File: src/rtl/pipeline_hazard_controller.sv
// Pipeline sequencer: drives the inter-stage latch commands and PC enable from
// cache handshakes, load-use hazards, MEM-stage redirects and halt.
module pipeline_hazard_controller #(
  parameter int CNT_W = 16
) (
  input  logic             CLK,
  input  logic             nRST,
  input  logic             ihit,
  input  logic             dhit,
  input  logic             m_dREN,
  input  logic             m_dWEN,
  input  logic             m_halt,
  input  logic             m_redirect,
  input  logic             e_dREN,
  input  logic [4:0]       e_regWSEL,
  input  logic [4:0]       d_rs,
  input  logic [4:0]       d_rt,
  output logic             pc_en,
  output logic [1:0]       ifid_state,
  output logic [1:0]       idex_state,
  output logic [1:0]       exmem_state,
  output logic [1:0]       memwb_state,
  output logic             dmem_ren,
  output logic             dmem_wen,
  output logic             halted,
  output logic [CNT_W-1:0] stall_cycles
);

  // state | meaning
  // RUN   | normal issue; hazards resolved by priority decode
  // DWAIT | data access outstanding; pipe frozen until dhit
  // HALT  | core stopped; sticky until reset
  typedef enum logic [1:0] {RUN, DWAIT, HALT} state_t;

  localparam logic [1:0] PIPE_ENABLE = 2'd0;
  localparam logic [1:0] PIPE_STALL  = 2'd1;
  localparam logic [1:0] PIPE_NOP    = 2'd2;

  state_t state;
  state_t state_next;
  logic   memop;
  logic   loaduse;

  assign memop   = m_dREN | m_dWEN;
  assign loaduse = e_dREN && (e_regWSEL != 5'd0) &&
                   ((e_regWSEL == d_rs) || (e_regWSEL == d_rt));

  // RUN and DWAIT share one decode; DWAIT is left the cycle dhit arrives.
  always_comb begin
    state_next  = RUN;
    pc_en       = 1'b1;
    ifid_state  = PIPE_ENABLE;
    idex_state  = PIPE_ENABLE;
    exmem_state = PIPE_ENABLE;
    memwb_state = PIPE_ENABLE;
    if (state == HALT) begin
      state_next  = HALT;
      pc_en       = 1'b0;
      ifid_state  = PIPE_STALL;
      idex_state  = PIPE_STALL;
      exmem_state = PIPE_STALL;
      memwb_state = PIPE_STALL;
    end else if (m_halt) begin
      state_next  = HALT;
      pc_en       = 1'b0;
      ifid_state  = PIPE_NOP;
      idex_state  = PIPE_NOP;
      exmem_state = PIPE_NOP;
    end else if (memop && !dhit) begin
      state_next  = DWAIT;
      pc_en       = 1'b0;
      ifid_state  = PIPE_STALL;
      idex_state  = PIPE_STALL;
      exmem_state = PIPE_STALL;
      memwb_state = PIPE_NOP;
    end else if (m_redirect) begin
      ifid_state  = PIPE_NOP;
      idex_state  = PIPE_NOP;
      exmem_state = PIPE_NOP;
    end else if (loaduse) begin
      pc_en       = 1'b0;
      ifid_state  = PIPE_STALL;
      idex_state  = PIPE_NOP;
    end else if (!ihit) begin
      pc_en       = 1'b0;
      ifid_state  = PIPE_NOP;
    end
  end

  assign halted   = (state == HALT);
  assign dmem_ren = m_dREN && (state != HALT);
  assign dmem_wen = m_dWEN && (state != HALT);

  always_ff @(posedge CLK or negedge nRST) begin
    if (!nRST) begin
      state        <= RUN;
      stall_cycles <= '0;
    end else begin
      state <= state_next;
      if ((state != HALT) && !pc_en && (stall_cycles != {CNT_W{1'b1}}))
        stall_cycles <= stall_cycles + 1'b1;
    end
  end

endmodule

File: config.mk
export PLATFORM = ihp-sg13g2
export DESIGN_NAME = pipeline_hazard_controller
export DESIGN_NICKNAME = d
export VERILOG_FILES = /design/src/rtl/pipeline_hazard_controller.sv
export SDC_FILE = /design/constraint.sdc
export NUM_CORES = 1
export LEC_CHECK = 0
export BUFFER_PORTS_ARGS = -buffer_cell sg13g2_buf_2
export CORE_UTILIZATION = 42
export CTS_CLUSTER_SIZE = 6
export DETAILED_ROUTE_END_ITERATION = 8
export PLACE_DENSITY = 0.83
export SYNTH_ARGS = -nofsm -noshare
export SYNTH_HDL_FRONTEND = slang
export SYNTH_SLANG_ARGS = --single-unit
File: constraint.sdc
create_clock -name CLK -period 3.4 [get_ports CLK]
set_input_delay 0.51 -clock CLK [delete_from_list [all_inputs] [get_ports CLK]]
set_output_delay 0.51 -clock CLK [all_outputs]
set_load 0.03 [all_outputs]
# Word level (Yosys, flattened, before mapping)
# Index checks and enable logic that the tools add are counted.
[word_totals]
n_memories = 0
ff_bits = 18
latch_bits = 0
in_bits = 24
word_cells = 47
ram_bits = 0
rom_bits = 0
output_inout_bits = 28
[op_classes]
eq_ne = 5
order_cmp = 0
muxes = 27
bitwise = 1
mul = 0
add_sub_neg = 1
shift = 0
reduce_logical = 11
div_mod_pow = 0
[op_table]
columns = ["operator", "count"]
rows = [
  ["2-to-1 mux 2 bit", 20],
  ["adder 16 x 1 -> 16 bit, second input constant", 1],
  ["inequality test 16 bit, second input constant", 1],
  ["== test 5 bit", 2],
  ["logical AND 1 bit", 7],
  ["2-to-1 mux 1 bit", 7],
  ["nonzero test 5 bit", 1],
  ["== test 2 bit, second input constant", 1],
  ["logical NOT 1 bit", 2],
  ["inequality test 2 bit, second input constant", 1],
  ["logical OR 1 bit", 1],
  ["OR 1 bit", 1],
]

# Longest topological paths before layout
# Gate-level depths: netlist of run 1.
[logic_depth]
depth_word = 11
mapped_depth = 8
ltp_nobuf = 6

# Worst setup path before layout of run 1
# No wires, ideal clock.
[synth_timing]
kind = "in2out"
start = "input e_regWSEL[0]"
end = "output pc_en"
stages = 5
path_buffers = 0
t_arrival_ps = 1320
setup_slack_ps = 1570
required_time_ps = 2890
path_cell_list = "or4_1 -> o21ai_1 -> or2_2 -> a21oi_1 -> nor3_1"
[synth_via]
elab_chain_len = 8
word_cells_on_any_way = 11
classes_between = "eq/ne (2); mux (5); reduce/logical (4)"
[synth_lines]
columns = ["element", "line_no", "text"]
rows = [
  ["start, declared", "15", "input logic [4:0] e_regWSEL,"],
  ["== test 5 bit or nonzero test 5 bit (tied branches)", "46, 45", ""],
  ["logical OR 1 bit or logical AND 1 bit (tied branches)", "46, 45", ""],
  ["logical AND 1 bit (*)", "45", "assign loaduse = e_dREN && (e_regWSEL != 5'd0) &&"],
  ["2-to-1 mux 1 bit (*)", "80", "end else if (loaduse) begin"],
  ["2-to-1 mux 1 bit (*)", "76", "end else if (m_redirect) begin"],
  ["2-to-1 mux 1 bit (*)", "69", "end else if (memop && !dhit) begin"],
  ["2-to-1 mux 1 bit (*)", "63", "end else if (m_halt) begin"],
  ["2-to-1 mux 1 bit (*)", "56", "if (state == HALT) begin"],
  ["end, declared", "18", "output logic pc_en,"],
]
# Mark *: on every way between the ends. The rest lies on a longest branch, timed or not.

# Worst setup path in the final report of run 1
[layout_timing]
start = "input e_regWSEL[3]"
end = "output ifid_state[1]"
[layout_via]
elab_chain_len = 8
word_cells_on_any_way = 11
classes_between = "eq/ne (2); mux (5); reduce/logical (4)"
[layout_lines]
columns = ["element", "line_no", "text"]
rows = [
  ["== test 5 bit or nonzero test 5 bit (tied branches)", "46, 45", ""],
  ["logical OR 1 bit or logical AND 1 bit (tied branches)", "46, 45", ""],
  ["logical AND 1 bit (*)", "45", ""],
  ["2-to-1 mux 2 bit (*)", "80", ""],
  ["2-to-1 mux 2 bit (*)", "76", ""],
  ["2-to-1 mux 2 bit (*)", "69", ""],
  ["2-to-1 mux 2 bit (*)", "63", ""],
  ["2-to-1 mux 2 bit (*)", "56", ""],
  ["end, declared", "19", "output logic [1:0] ifid_state,"],
]
# Marked as above.

==> qor.csv, run 1 <==
metric,value,unit
postCtsHoldBufs,0,
hold_violations,0,
chipHeight,103,µm
core-area,4350,µm²
fanout_violations,0,
cap_viol_max_count,0,
cts_made_buffers,5,
cp-start-kind,input pin,
place_ws,1.45,ns
gp_congestion,0.574,
taps,0,
status,finished clean,
rsz0062_at_grt,no,
num_antenna_cells,0,
fp.dieW,103,µm
synth_top_flop_cell,dfrbpq_1,
cts_tree,built,
metal2_length,2.01,mm
syn_area,1950,µm²
postCtsSetupRepairBufs,0,
syn_to_final_growth,25.7,%
setup_viol,0,
drt_iter0_drc,77,
fin_crit,1.91,ns
die_area,10600,µm²
relSlewSlack,91.0,%
worstPathMaxFanout,3,
synth_cell_types,26,
clock_sinks,18,
detail_route.wl_per_cell,23.8,µm
fin_ws,1.49,ns
path_clk_slew,0.05,ns
synth-seq-cells,18,
worst_slew_pin_slew,0.226,ns
fin_crit_sh,56.1,%
hold_class,reg -> reg,
dp_hpwl,3.43,mm
h-tree-depth,2,
syn_inst,117,
gr-total-overflow,0,
netlist_top_cells_count,"dfrbpq_1, xnor2_1, xor2_1",
cts_root_buffer,buf_2,
drt-vias-per-instance,5.74,
routed_wl,4.19,mm
num_vias,1011,
p_leak,131,nW
ys_warn_count,1,
peakVddDrop,1000,µV
critical_path_class,in -> out,
worst_ep_required_time,2.89,ns
skew,0.00485,ns
antenna_found_initial,0,
grt_usage,5.81,%
max_freq,525,MHz
grt_pass1_vias,1088,
ant_nets,0,
first_pass_iters,4,
start_util,44.9,%
route.metal3.wl,2.09,mm
rows,17,
synth_area_per_cell,16.7,µm²
grt_pass1_wl,6.78,mm
drive_above_1_share,34.1,%
drv_slew,0,
synth_area_leaders,"dfrbpq_1, xnor2_1, xor2_1, nand3_1, nand4_1",
syn_nets,141,
final.setup.tns,0,ns
yosysMostFrequentCell,dfrbpq_1,
end_kind,primary output,
yosysSeqAreaShare,45.2,%
grt_max_degree,9,
ctsResizeCount,0,
arrival,1.40,ns
clk_latency,0.19,ns
metal4WireLength,80,µm
power_density,179,nW/µm²
drc,0,
synth_area_leader_cell,dfrbpq_1,
cts_buffer_depth,2,
io_pins,52,
final_nets,200,
synth_top_area_share,45.2,%
io_buffers,51,
-- path summary, 6_finish.rpt --
path                                 start          endpoint  slack (ns)  cells after the start
min                        stall_cycles[3]   stall_cycles[3]        0.30                      1
max reg2reg                       state[1]  stall_cycles[12]        2.06                      7
max in group asynchronous             nRST   stall_cycles[5]        2.60                      2
min reg2reg                stall_cycles[3]   stall_cycles[3]        0.30                      1
max                           e_regWSEL[3]     ifid_state[1]        1.49                      7
min in group asynchronous             nRST   stall_cycles[7]        0.51                      1
-- worst max-delay path, stage by stage --
cell	delay, ns
buf_2	0.08
or4_1	0.20
o21ai_1	0.16
nor2_1	0.10
o21ai_1	0.10
nor2b_1	0.11
buf_2	0.13
-- final cells by class --
class	instances	area, µm²
timing repair buffer	57	506
inverter	5	29.0
sequential	18	882
clock inverter	2	10.9
clock buffer	5	45.4
multi-input combinational	89	982
fill	243	1890
-- layer usage --
| layer | track usage, % | part of all wire [%] | vias to the layer above |
|---|---|---|---|
| Metal5 | 0 | 0.072 | - |
| Metal3 | 9.85 | 50 | 24 |
| Metal2 | 13.9 | 48 | 457 |
| Metal4 | 0 | 1.9 | 2 |
| Metal1 | - | - | 528 |
-- logic make-up (layout without fill, tap and decap cells) --
kind of cell	Yosys count	count (layout)	share of synthesized area, %
DFF	18	18	45.2
and+or+nand+nor	53	53	26.1
xor gates and xnor gates	24	24	17.8
AOI/OAI and AO/OA	12	12	6.32
buffers and inverters	10	69	4.55
-- through the flow --
step / hold WS (ns) / instance area, µm² / power (mW) / std cells / util (%)
finish: 0.301 / 2450 / 0.440 / 176 / 56.4
global route: 0.325 / 2450 / 0.460 / 176 / 56.4
CTS: 0.308 / 2450 / 0.444 / 176 / 56.4
detailed placement: 0.285 / 2400 / 0.370 / 169 / 55.2
global placement: 0.281 / 2400 / 0.367 / 169 / 55.2
floorplan: 0.358 / 1950 / 0.341 / 117 / -
-- flip-flops by register name, summed over array words and instances, names as in the netlist --
signal,count
state,2
stall_cycles,16
-- cell usage in the layout (no fill, tap or decap) --
cell      Yosys  layout
buf_2         0      56
or4_1         1       1
xor2_1       10      10
nor3_2        2       2
nor2b_1       6       6
nor3_1        3       3
o21ai_1       3       3
a21oi_1       5       5
nand2_1       4       4
a21o_1        2       2
a221oi_1      1       1
inv_1         4       6
and4_1        3       3
or2_2         1       1
xnor2_1      14      14
nor2_1        9       9
a22oi_1       1       1
inv_2         1       1
nand3_1       9       9
and2_1        6       6
buf_1         3       6
and3_1        1       1
dfrbpq_1     18      18
nand4_1       6       6
or2_1         2       2
-- where the power goes --
| part | switching, mW | internal, mW |
|---|---|---|
| logic | 0.0307 | 0.0254 |
| clock network | 0.0448 | 0.0309 |
| registers | 0.00909 | 0.299 |
Power figures use the tool's default switching activity.
==> inputs of run 2 (changes only) <==
--- a/config.mk
+++ b/config.mk
@@ -9,7 +9,7 @@
 export CORE_UTILIZATION = 42
 export CTS_CLUSTER_SIZE = 6
 export DETAILED_ROUTE_END_ITERATION = 8
-export PLACE_DENSITY = 0.83
+export PLACE_DENSITY = 0.86
 export SYNTH_ARGS = -nofsm -noshare
 export SYNTH_HDL_FRONTEND = slang
 export SYNTH_SLANG_ARGS = --single-unit
==> constraint.sdc (replaced) <==
create_clock -name CLK -period 1.7 [get_ports CLK]
set_input_delay 0.255 -clock CLK [delete_from_list [all_inputs] [get_ports CLK]]
set_output_delay 0.255 -clock CLK [all_outputs]
set_load 0.03 [all_outputs]
==> run 2 against run 1 <==
- via count shrank 2.0%
- die area is the same
- critical endpoint is now stall_cycles[5]
- cell count grew 1.7%
- clock skew shrank 0.00057 ns
- highest routed layer is now Metal4
==> qor.csv, run 2 (synthesized netlist as in run 1, its figures left out) <==
metric,value,unit
internal_power,0.712,mW
place_ws,0.0807,ns
end_kind,flip-flop,
chipHeight,103,µm
p_sw_share,19.0,%
drv_slew,0,
core-area,4350,µm²
cp-start-kind,input pin,
io_pins,52,
fp.dieW,103,µm
skew,0.00428,ns
antenna_found_initial,0,
peakVddDrop,1470,µV
cts_root_buffer,buf_2,
worst_ep_required_time,1.77,ns
fin_ws,0.305,ns
fin_crit,1.39,ns
metal2_length,2.04,mm
grt_usage,5.81,%
ant_nets,0,
p_sw,0.167,mW
critPathCapture,stall_cycles[5],
hold_violations,0,
critical_path_class,in -> reg,
num_vias,991,
dp_cells,172,
clock_sinks,18,
fin_area,2480,µm²
relSlewSlack,87.0,%
postCtsHoldBufs,0,
r2r_cells,7,
reg_top3,"stall_cycles: 16 flops, state: 2 flops",
detail_route.wl_per_cell,23.7,µm
routed_wl,4.25,mm
drive_above_1_share,33.5,%
critPathSlowestCell,a221oi_1,
n_fill_cell,248,
gr-total-overflow,0,
power_density,355,nW/µm²
drc,0,
fanout_violations,0,
arrival,1.47,ns
cts_tree,built,
dpl_cell_area,2420,µm²
worst-path-buf-inv,2,
final.setup.tns,0,ns
layout_common_cells,"buf_2, dfrbpq_1, xnor2_1",
rows,17,
ctsResizeCount,0,
worst_slew_pin_slew,0.326,ns
largest_reg_flops,16,
cts_made_buffers,5,
first_pass_iters,4,
regArea,882,µm²
cp_cell_sequence,buf_2 > xor2_1 > nor3_2 > a22oi_1 > a221oi_1 > buf_1 > nand4_1 > xnor2_1,
drt_iter0_drc,62,
cp_num_cells,8,
rsz0062_at_grt,no,
cp_top_family,compound AO/OA/AOI/OAI gates,
layout_commonest_cell,buf_2,
largest_register,stall_cycles,
multi_input_area,982,µm²
p_seq_share,70.3,%
r2r_start,stall_cycles[0],
status,finished clean,
r2r-end,stall_cycles[5],
postCtsSetupRepairBufs,0,
cpPeakStageDelay,0.32,ns
die_area,10600,µm²
dp_hpwl,3.58,mm
taps,0,
rrSetupSlack,0.42,ns
path_clk_slew,0.05,ns
num_antenna_cells,0,
worstPathMaxFanout,6,
grt_pass1_vias,1023,
metal4WireLength,89,µm
cap_viol_max_count,0,
drt-vias-per-instance,5.54,
hold_class,in -> async,
fin_cells,179,
syn_to_final_growth,26.9,%
h-tree-depth,2,
crit_start,e_regWSEL[2],
grt_max_degree,9,
setup_viol,0,
fin_crit_sh,82.0,%
io_buffers,51,
gp_congestion,0.584,
grt_pass1_wl,6.69,mm
max_freq,717,MHz
cts_buffer_depth,2,
final_nets,203,
start_util,44.9,%
route.metal3.wl,2.11,mm
p_leak,129,nW
p_comb_share,12.7,%
clk_latency,0.19,ns
clkPwrFrac,16.9,%
-- run 2: metal layers --
metal	share of wire, %	vias up	GRT usage (%)
Metal1	-	533	-
Metal2	48	437	14.5
Metal3	50	21	9.41
Metal4	2.1	0	0
Metal5	0	-	0
-- run 2: layout make-up --
| type | count | area share, % |
|---|---|---|
| clock buffer | 5 | 1.83 |
| clock inverter | 2 | 0.440 |
| inverter | 5 | 1.17 |
| multi-input combinational | 89 | 39.6 |
| sequential | 18 | 35.6 |
| timing repair buffer | 60 | 21.3 |
-- run 2: worst min path at each step --
stage	start	endpoint	slack, ns	cells after the start
global placement	stall_cycles[7]	stall_cycles[7]	0.28	1
global route	nRST	stall_cycles[8]	0.23	1
floorplan	nRST	stall_cycles[0]	0.35	0
finish	nRST	stall_cycles[8]	0.25	1
CTS	nRST	stall_cycles[8]	0.24	1
detailed placement	stall_cycles[3]	stall_cycles[3]	0.28	1
-- run 2: worst reg2reg max path: stages (launching register included) --
cell      delay, ns
dfrbpq_1       0.24
and4_1         0.22
nand3_1        0.18
nor2_1         0.13
inv_2          0.05
buf_1          0.13
nand4_1        0.10
xnor2_1        0.10
-- run 2: through the flow --
stage	util, %	hold slack [ns]	total power, mW
after floorplan	-	0.352	0.681
after global placement	55.7	0.279	0.734
after detailed placement	55.7	0.284	0.740
after CTS	56.9	0.245	0.886
after global routing	56.9	0.228	0.912
final	56.9	0.252	0.878
-- run 2: power by group through the flow --
| stage | sequential [mW] | combinational (mW) | clock [mW] |
|---|---|---|---|
| after floorplan | 0.644 | 0.0369 | 0 |
| after global placement | 0.625 | 0.109 | 0 |
| after detailed placement | 0.627 | 0.113 | 0 |
| after CTS | 0.618 | 0.114 | 0.154 |
| after global routing | 0.618 | 0.121 | 0.173 |
| final | 0.618 | 0.112 | 0.149 |
